**src/rtl/pipeline_hazard_ctrl.sv**
```systemverilog
// Stall/flush sequencer for a five-stage pipeline. It combines the memory handshakes, EX-stage
// redirects and load-use hazards into per-stage enable/flush strobes, and keeps perf counters.
module pipeline_hazard_ctrl #(
  parameter int CNT_W   = 32,
  parameter int TIMEOUT = 255
) (
  input  logic             clk,
  input  logic             rst_n,
  input  logic             imem_resp,
  input  logic             dmem_req,
  input  logic             dmem_resp,
  input  logic             br_taken,
  input  logic             idex_mem_read,
  input  logic [4:0]       idex_rd,
  input  logic [4:0]       ifid_rs1,
  input  logic [4:0]       ifid_rs2,
  output logic             imem_read,
  output logic             pc_en,
  output logic             ifid_en,
  output logic             ifid_flush,
  output logic             idex_en,
  output logic             idex_flush,
  output logic             exmem_en,
  output logic             exmem_flush,
  output logic             memwb_en,
  output logic             memwb_flush,
  output logic [CNT_W-1:0] stall_cnt,
  output logic [CNT_W-1:0] flush_cnt,
  output logic             err_timeout
);

  // state   | meaning
  // S_INIT  | first cycle after reset: bubble every stage, PC held, no fetch
  // S_RUN   | last cycle advanced (or first operating cycle)
  // S_STALL | waiting on a memory response; pipeline fully held
  typedef enum logic [1:0] {
    S_INIT  = 2'd0,
    S_RUN   = 2'd1,
    S_STALL = 2'd2
  } state_t;

  localparam int TW = (TIMEOUT > 0) ? $clog2(TIMEOUT + 1) : 1;
  localparam logic [TW-1:0] TIMER_MAX = (TIMEOUT > 0) ? TW'(TIMEOUT) : '0;
  localparam logic [CNT_W-1:0] CNT_ONE = CNT_W'(1);

  state_t           state_q, state_d;
  logic             done_i_q, done_i_d;
  logic             done_d_q, done_d_d;
  logic [TW-1:0]    timer_q, timer_d;
  logic             err_q, err_d;
  logic [CNT_W-1:0] stall_cnt_q, stall_cnt_d;
  logic [CNT_W-1:0] flush_cnt_q, flush_cnt_d;

  logic running;
  logic ok_i;
  logic ok_d;
  logic advance;
  logic load_use;

  assign running  = (state_q == S_RUN) || (state_q == S_STALL);
  assign ok_i     = done_i_q | imem_resp;
  assign ok_d     = !dmem_req | done_d_q | dmem_resp;
  assign advance  = ok_i & ok_d;
  assign load_use = idex_mem_read && (idex_rd != 5'd0) &&
                    ((idex_rd == ifid_rs1) || (idex_rd == ifid_rs2));

  always_ff @(posedge clk or negedge rst_n) begin
    if (!rst_n) begin
      state_q     <= S_INIT;
      done_i_q    <= 1'b0;
      done_d_q    <= 1'b0;
      timer_q     <= '0;
      err_q       <= 1'b0;
      stall_cnt_q <= '0;
      flush_cnt_q <= '0;
    end else begin
      state_q     <= state_d;
      done_i_q    <= done_i_d;
      done_d_q    <= done_d_d;
      timer_q     <= timer_d;
      err_q       <= err_d;
      stall_cnt_q <= stall_cnt_d;
      flush_cnt_q <= flush_cnt_d;
    end
  end

  // Next-state, handshake memory and bookkeeping.
  always_comb begin
    state_d     = state_q;
    done_i_d    = done_i_q;
    done_d_d    = done_d_q;
    timer_d     = timer_q;
    err_d       = err_q;
    stall_cnt_d = stall_cnt_q;
    flush_cnt_d = flush_cnt_q;

    unique case (state_q)
      S_INIT: begin
        state_d  = S_RUN;
        done_i_d = 1'b0;
        done_d_d = 1'b0;
      end
      S_RUN, S_STALL: begin
        if (advance) begin
          state_d  = S_RUN;
          done_i_d = 1'b0;
          done_d_d = 1'b0;
          timer_d  = '0;
          if (br_taken && (flush_cnt_q != '1)) begin
            flush_cnt_d = flush_cnt_q + CNT_ONE;
          end
        end else begin
          state_d  = S_STALL;
          done_i_d = done_i_q | imem_resp;
          done_d_d = done_d_q | (dmem_resp & dmem_req);
          if (stall_cnt_q != '1) begin
            stall_cnt_d = stall_cnt_q + CNT_ONE;
          end
          if (TIMEOUT != 0) begin
            // Saturate at the threshold so a very long stall cannot wrap the timer.
            if (timer_q != TIMER_MAX) begin
              timer_d = timer_q + TW'(1);
            end
            if (timer_d == TIMER_MAX) begin
              err_d = 1'b1;
            end
          end
        end
      end
      default: begin
        state_d = S_INIT;
      end
    endcase
  end

  // Stage strobes; forced low while reset is held so the datapath sees a quiet interface.
  always_comb begin
    imem_read   = 1'b0;
    pc_en       = 1'b0;
    ifid_en     = 1'b0;
    ifid_flush  = 1'b0;
    idex_en     = 1'b0;
    idex_flush  = 1'b0;
    exmem_en    = 1'b0;
    exmem_flush = 1'b0;
    memwb_en    = 1'b0;
    memwb_flush = 1'b0;

    if (rst_n) begin
      if (state_q == S_INIT) begin
        ifid_en     = 1'b1;
        ifid_flush  = 1'b1;
        idex_en     = 1'b1;
        idex_flush  = 1'b1;
        exmem_en    = 1'b1;
        exmem_flush = 1'b1;
        memwb_en    = 1'b1;
        memwb_flush = 1'b1;
      end else if (running) begin
        imem_read = 1'b1;
        if (advance) begin
          exmem_en = 1'b1;
          memwb_en = 1'b1;
          idex_en  = 1'b1;
          if (br_taken) begin
            // A redirect squashes both younger stages, which also covers any load-use pair.
            pc_en      = 1'b1;
            ifid_en    = 1'b1;
            ifid_flush = 1'b1;
            idex_flush = 1'b1;
          end else if (load_use) begin
            idex_flush = 1'b1;
          end else begin
            pc_en   = 1'b1;
            ifid_en = 1'b1;
          end
        end
      end
    end
  end

  assign stall_cnt   = stall_cnt_q;
  assign flush_cnt   = flush_cnt_q;
  assign err_timeout = err_q;

endmodule
```
**config.mk**
```make
export PLATFORM = asap7
export DESIGN_NAME = pipeline_hazard_ctrl
export DESIGN_NICKNAME = d
export VERILOG_FILES = /design/src/rtl/pipeline_hazard_ctrl.sv
export SDC_FILE = /design/constraint.sdc
export NUM_CORES = 1
export LEC_CHECK = 0
export BUFFER_PORTS_ARGS = -buffer_cell BUFx2_ASAP7_75t_R
export CAP_MARGIN = 15
export CORE_UTILIZATION = 44
export CORNER = BC
export CTS_BUF_LIST = BUFx16f_ASAP7_75t_R
export DETAILED_ROUTE_END_ITERATION = 8
export HOLD_SLACK_MARGIN = 10.0
export PLACE_DENSITY = 0.79
export SLEW_MARGIN = 20
export SYNTH_ARGS = -nofsm -noshare
export SYNTH_HDL_FRONTEND = slang
export SYNTH_SLANG_ARGS = --single-unit
export TNS_END_PERCENT = 10
```
**constraint.sdc**
```tcl
# times in ps, capacitances in fF
create_clock -name clk -period 330 [get_ports clk]
set_input_delay 49.5 -clock clk [delete_from_list [all_inputs] [get_ports clk]]
set_output_delay 49.5 -clock clk [all_outputs]
set_load 3 [all_outputs]
```
==> results of run 1 <==
-- final timing paths --
kind	from	to	slack, ps	depth (start not counted)
setup / recovery	stall_cnt[25]	stall_cnt[2]	57	5
hold / removal	rst_n	stall_cnt[8]	23	1
setup reg to reg	stall_cnt[25]	stall_cnt[2]	57	5
hold reg to reg	flush_cnt[31]	flush_cnt[31]	40	1
max in group asynchronous	rst_n	flush_cnt[31]	204	2
min in group clk	imem_resp	done_i_q	26	3
-- layer usage --
layer  up-vias  part of all wire, %  routed length (µm)  global-route usage, %
M1        1769                    -                   -                      -
M2        2655                   33                 443                   17.7
M3         324                   50                 670                   17.2
M4          61                   12                 159                   3.27
M5           3                  4.6                  62                   2.93
M6           0                 0.22                   3                      0
M7           -                    0                   0                      0
-- cells by family after synthesis --
group	Yosys count	share of synthesized area, %
AOI/OAI and AO/OA	62	10.7
and+or+nand+nor	151	23.0
DFF	77	44.6
adders and majority gates	1	0.201
other	1	0.0669
buffers and inverters	99	7.52
xor gates and xnor gates	56	13.8
-- sequential cells by signal, summed over array words and instances, names as in the netlist --
register     count
err_timeout      1
done_i_q         1
done_d_q         1
flush_cnt       32
stall_cnt       32
timer_q          8
state_q          2
-- power groups by stage --
stage	logic, µW	registers [µW]	clock network, µW
after floorplan	313	364	0
after detailed placement	372	379	0
after global routing	388	379	422
final	372	375	407
after global placement	368	377	0
after CTS	373	375	411
-- metrics by stage --
| step | hold WS (ps) | area [µm²] | util, % | setup WS, ps | std cells |
|---|---|---|---|---|---|
| 6_report | 23.1 | 80.6 | 55.9 | 57.1 | 711 |
| 5_1_grt | 22.6 | 80.6 | 55.9 | 53.1 | 711 |
| 4_1_cts | 23.3 | 80.6 | 55.9 | 59.7 | 711 |
| 3_5_place_dp | 39.6 | 77.3 | 53.6 | 63.9 | 695 |
| 3_3_place_gp | 37.9 | 77.3 | 53.6 | 67.6 | 695 |
| 2_1_floorplan | 32.6 | 68.7 | - | 91.5 | 523 |
-- cell usage after synthesis, types with 5 or more instances --
| cell | instances |
|---|---|
| AO21x1 | 12 |
| NOR2x1 | 17 |
| DFFASRHQNx1 | 77 |
| AND5x1 | 5 |
| XOR2x2 | 11 |
| BUFx2 | 12 |
| OR5x1 | 11 |
| AOI21x1 | 9 |
| AND4x1 | 7 |
| AND2x2 | 7 |
| OR3x1 | 23 |
| OAI21x1 | 8 |
| OR4x1 | 36 |
| NAND2x1 | 7 |
| OA211x2 | 8 |
| OA21x2 | 15 |
| INVx1 | 83 |
| AND3x1 | 11 |
| NOR3x1 | 9 |
| OR2x2 | 16 |
| XNOR2x2 | 42 |
-- area by class of cell --
class / instances / area (µm²)
clock buffer: 9 / 2.89
clock inverter: 7 / 0.423
fill: 751 / 63.7
inverter: 83 / 3.63
multi-input combinational: 270 / 31.2
sequential: 77 / 29.2
tap: 88 / 2.57
tie: 77 / 3.37
timing repair buffer: 100 / 7.35
-- worst max-delay path, cell delays in order, from the launching register on --
cell	delay (ps)
DFFASRHQNx1	54
OR5x1	41
OR3x1	32
OR4x1	62
OA211x2	43
XNOR2x2	22
==> key figures, run 1 <==
Status
  • Status: finished, final reports clean

Yosys
  • Synth area leaders: DFFASRHQNx1 (45%), XNOR2x2 (10%), OR4x1 (5.6%), INVx1 (5.6%), OR3x1 (3.1%)
  • Netlist cell types: 35
  • Largest area contributor in the netlist: DFFASRHQNx1
  • Synth top area share: 44.6%
  • Synth Warn #: 1
  • Avg Cell Area, Syn: 0.146 µm²
  • Cells after synthesis: 447
  • Seq/Total Area, Yosys: 44.6%
  • Register bit total from synthesis: 77
  • Ys flop type: DFFASRHQNx1
  • Post-synthesis async set-or-reset flop share: 100%
  • Mapped Area: 65.4 µm²

Power and ir drop
  • Sw frac: 36.2%
  • NetSw: 418 µW
  • Leakage: 0.0447 µW
  • Pwr Total: 1150 µW
  • Seq pwr share: 32.5%
  • Max rail drop VDD: 4.53 mV
  • Clock power share: 35.3%
  • P per Cell Area: 14,300 nW/µm²
  • Internal: 736 µW
  • Comb pwr share: 32.2%

Setup path
  • Worst-path fanout max: 18
  • Crit path DAT: 295 ps
  • Crit start category: register
  • Worst Setup End Kind: register
  • Crit path kind: register to register
  • Crit path required time: 352 ps

Clocking
  • Clock latency on the worst-skew pair: 38 ps
  • Clock net sink count: 77
  • Clk slew on worst S/H paths: 9 ps
  • H-tree Lvls: 3
  • Root buffer cell: BUFx16f
  • CTS Buf Count: 9
  • TritonCTS clock tree: done
  • CTS Buffer Depth: 2
  • Post-CTS sizing: 0
  • Hold_buf cts: 0
  • Post-CTS Setup Inserts: 0

STA
  • Fin crit period: 273 ps
  • Worst-Margin Slew: 160 ps
  • Max frequency: 3660 MHz
  • Period utilization: 82.7%
  • Max-slew headroom: 50.1%
  • Hold Violations, Final: 0
  • RSZ-0062 raised after global routing: false
  • Setup TNS: 0 ps
  • Fin. max-slew vios: 0
  • Clock skew: 3.18 ps
  • Final Setup Violations: 0

Floorplan
  • Die H: 14.2 µm
  • Row count: 44
  • Starting density of the core: 45.3%
  • Core Area: 144 µm²
  • Die ar.: 201 µm²
  • I/O pin count: 97
  • Die width: 14.2 µm

Drt
  • Pre-antenna DRT Iters: 4
  • Final ANT Viol Nets: 0
  • WL/cell: 1.88 µm
  • Vias: 4,812
  • Routed vias/inst: 6.77
  • Drt total wl: 1340 µm
  • DRC: 0
  • Iter 0 DRT Violations: 168

Final layout
  • Area delta synth->final: 23.3%
  • Most common cell after layout, fill and taps aside: BUFx2
  • Share of post-route cells with drive strength above 1: 35.2%
  • N_diodes: 0
  • Most frequent cells in the layout: BUFx2 (96), INVx1 (83), DFFASRHQNx1 (77), TIEHIx1 (77), XNOR2x2 (42)
  • Layout Nets: 640

Global routing
  • Largest net degree at the start of global routing: 58
  • Aggregate global routing overflow: 0
  • Number of global-route vias before repair: 4,522
  • First-pass GRT wire length: 2170 µm
  • Gr usage total: 8.39%

Flow run
  • Max Cap Viol: 0

Place
  • Detailed Place HPWL: 1020 µm
  • # port buffers: 96
  • Final GP Congestion: 0.551

Hold path
  • Min-delay worst type: primary input to asynchronous set/reset pin
No activity file was read; power rests on OpenSTA's default activity.
==> run 2: changes to the inputs <==
PLACE_DENSITY = 0.81   (was 0.79)
clock period = 230 ps   (was 330 ps; I/O delays follow)
==> key figures, run 2 (same netlist as run 1, synthesis figures left out) <==
Clocking
  • CTS Buffer Depth: 2 (unchanged)
  • Root buffer cell: BUFx16f (unchanged)
  • Clock latency on the worst-skew pair: 37 ps (was 38 ps)
  • H-tree Lvls: 3 (unchanged)
  • Clock net sink count: 77 (unchanged)
  • TritonCTS clock tree: done (unchanged)
  • Clk slew on worst S/H paths: 8 ps (was 9 ps)
  • CTS Buf Count: 9 (unchanged)

Final layout
  • Finished Cell Area: 85.3 µm² (was 80.6 µm²)
  • Most frequent cells in the layout: BUFx2 (98), INVx1 (85), DFFASRHQNx1 (77), TIEHIx1 (77), BUFx3 (48) (was BUFx2 (96), INVx1 (83), DFFASRHQNx1 (77), TIEHIx1 (77), XNOR2x2 (42))
  • Finished Core Util: 59.1% (was 55.9%)
  • Fillcell total: 656 (was 751)
  • Layout Nets: 690 (was 640)
  • N_diodes: 0 (unchanged)
  • Share of post-route cells with drive strength above 1: 40.2% (was 35.2%)
  • Layout Cells excl Fill: 759 (was 711)
  • Most common cell after layout, fill and taps aside: BUFx2 (unchanged)
  • Area delta synth->final: 30.4% (was 23.3%)

Global routing
  • Number of global-route vias before repair: 4,918 (was 4,522)
  • Gr usage total: 8.83% (was 8.39%)
  • First-pass GRT wire length: 2270 µm (was 2170 µm)
  • Aggregate global routing overflow: 0 (unchanged)
  • Largest net degree at the start of global routing: 75 (was 58)

Floorplan
  • I/O pin count: 97 (unchanged)
  • Row count: 44 (unchanged)
  • Die ar.: 201 µm² (unchanged)
  • Die H: 14.2 µm (unchanged)
  • Starting density of the core: 45.3% (unchanged)
  • Die width: 14.2 µm (unchanged)
  • Core Area: 144 µm² (unchanged)

Hold path
  • Min-delay worst type: primary input to register (was primary input to asynchronous set/reset pin)
  • Worst Hold Path Cells: 4
  • HP Start: imem_resp

Setup path
  • Crit path launch: flush_cnt[0] (was stall_cnt[25])
  • CP max stage cell: OR5x1 (was OR4x1)
  • Crit start category: register (unchanged)
  • Crit path required time: 252 ps (was 352 ps)
  • Crit path DAT: 256 ps (was 295 ps)
  • CP Buf/Inv Count: 0 (unchanged)
  • Worst-path fanout max: 5 (was 18)
  • R2r worst-path depth: 5 (unchanged)
  • CP delay by family, top: simple AND/OR/NAND/NOR gates (unchanged)
  • CP max stage delay: 45 ps (was 62 ps)
  • Worst Setup End Kind: register (unchanged)
  • Crit path kind: register to register (unchanged)
  • Worst path depth: 5 (unchanged)
  • CP Cell Sequence: OR5x1 -> OR4x1 -> OR5x1 -> OR4x1 -> XNOR2x2 (was OR5x1 -> OR3x1 -> OR4x1 -> OA211x2 -> XNOR2x2)
  • FF-to-FF Start: flush_cnt[0] (was stall_cnt[25])

Drt
  • Final ANT Viol Nets: 0 (unchanged)
  • Drt total wl: 1400 µm (was 1340 µm)
  • Iter 0 DRT Violations: 130 (was 168)
  • Vias: 4,967 (was 4,812)
  • Pre-antenna DRT Iters: 3 (was 4)
  • WL/cell: 1.85 µm (was 1.88 µm)
  • DRC: 0 (unchanged)
  • Routed vias/inst: 6.54 (was 6.77)

Power and ir drop
  • Seq pwr share: 28.4% (was 32.5%)
  • Max rail drop VDD: 7.38 mV (was 4.53 mV)
  • Pwr Total: 1760 µW (was 1150 µW)
  • NetSw: 617 µW (was 418 µW)
  • Comb pwr share: 39.3% (was 32.2%)
  • Clock power share: 32.4% (was 35.3%)
  • Leakage: 0.0500 µW (was 0.0447 µW)
  • Sw frac: 34.9% (was 36.2%)
  • P per Cell Area: 20,700 nW/µm² (was 14,300 nW/µm²)
  • Internal: 1150 µW (was 736 µW)

Place
  • Detailed Place HPWL: 1090 µm (was 1020 µm)
  • # port buffers: 96 (unchanged)
  • Dpl cells: 735 (was 695)
  • Area post-placement: 81.2 µm² (was 77.3 µm²)
  • Final GP Congestion: 0.558 (was 0.551)

STA
  • Worst-Margin Slew: 164 ps (was 160 ps)
  • Fin. max-slew vios: 0 (unchanged)
  • Setup WS post-layout: -4.63 ps (was 57.1 ps)
  • Final Setup Violations: 4 (was 0)
  • Clock skew: 2.87 ps (was 3.18 ps)
  • Fin crit period: 235 ps (was 273 ps)
  • Hold Violations, Final: 0 (unchanged)
  • Max frequency: 4260 MHz (was 3660 MHz)
  • Period utilization: 102% (was 82.7%)
  • Max-slew headroom: 48.8% (was 50.1%)
  • RSZ-0062 raised after global routing: true (was false)
  • Hold slack: 21.9 ps (was 23.1 ps)

Status
  • Failing checks: negative setup slack
  • Status: finished, violations left (was finished, final reports clean)

Flow run
  • Max Cap Viol: 0 (unchanged)
-- run 2: changes by cell type in the layout (fill, tap and decap cells not counted), moves of 2 or more --
cell    previous run  this run
BUFx2             96        98
BUFx3              4        48
BUFx6f             0         4
INVx1             83        85
INVx2              6         2
-- run 2: worst register-to-register path, stage by stage, from the launching register on --
cell and delay (ps):
DFFASRHQNx1 42, OR5x1 44, OR4x1 37, OR5x1 45, OR4x1 31, XNOR2x2 21
-- run 2: area by class of cell --
class	instances	area (µm²)	share of cell area [%]
multi-input combinational	270	31.4	36.9
sequential	77	29.2	34.2
timing repair buffer	150	11.9	14.0
inverter	83	3.63	4.26
tie	77	3.37	3.95
clock buffer	9	2.89	3.39
tap	88	2.57	3.01
clock inverter	5	0.277	0.325
-- run 2: path summary, 6_finish.rpt --
kind                            endpoint  slack [ps]
hold reg to reg                 done_i_q          39
setup reg to reg           flush_cnt[27]          -5
hold / removal                  done_i_q          22
setup / recovery           flush_cnt[27]          -5
max in group asynchronous  flush_cnt[14]         139
min in group asynchronous     timer_q[6]          26
-- run 2: power by group through the flow --
stage                     Clock [µW]  Sequential (µW)  Combinational, µW
after floorplan                    0              522                450
after global placement             0              505                643
after detailed placement           0              506                650
after CTS                        577              500                676
after global routing             592              503                721
final                            571              500                693
-- run 2: metrics by stage --
stage	setup slack (ps)	setup TNS, ps
after floorplan	-4.56	-15.7
after global placement	2.63	0
after detailed placement	0.276	0
after CTS	-1.82	-5.10
after global routing	-7.14	-37.3
final	-4.63	-9.60
-- run 2: routing by layer --
| layer | wire length [µm] | vias up | track usage, % | part of all wire [%] |
|---|---|---|---|---|
| M7 | 0 | - | 0 | 0 |
| M6 | 0 | 0 | 0 | 0 |
| M5 | 57 | 0 | 2.51 | 4.1 |
| M4 | 153 | 58 | 3.87 | 11 |
| M3 | 730 | 326 | 18.7 | 52 |
| M2 | 461 | 2717 | 18.0 | 33 |
| M1 | - | 1866 | - | - |
-- run 2: what timing repair did --
action | CTS | global route
pin swaps | 3 | 7
endpoints found under the hold margin | 4 | 0
gates resized for setup | 2 | 3
setup buffers | 4 | 3
endpoints found under the setup margin | 10 | 15
hold buffers | 3 | 0
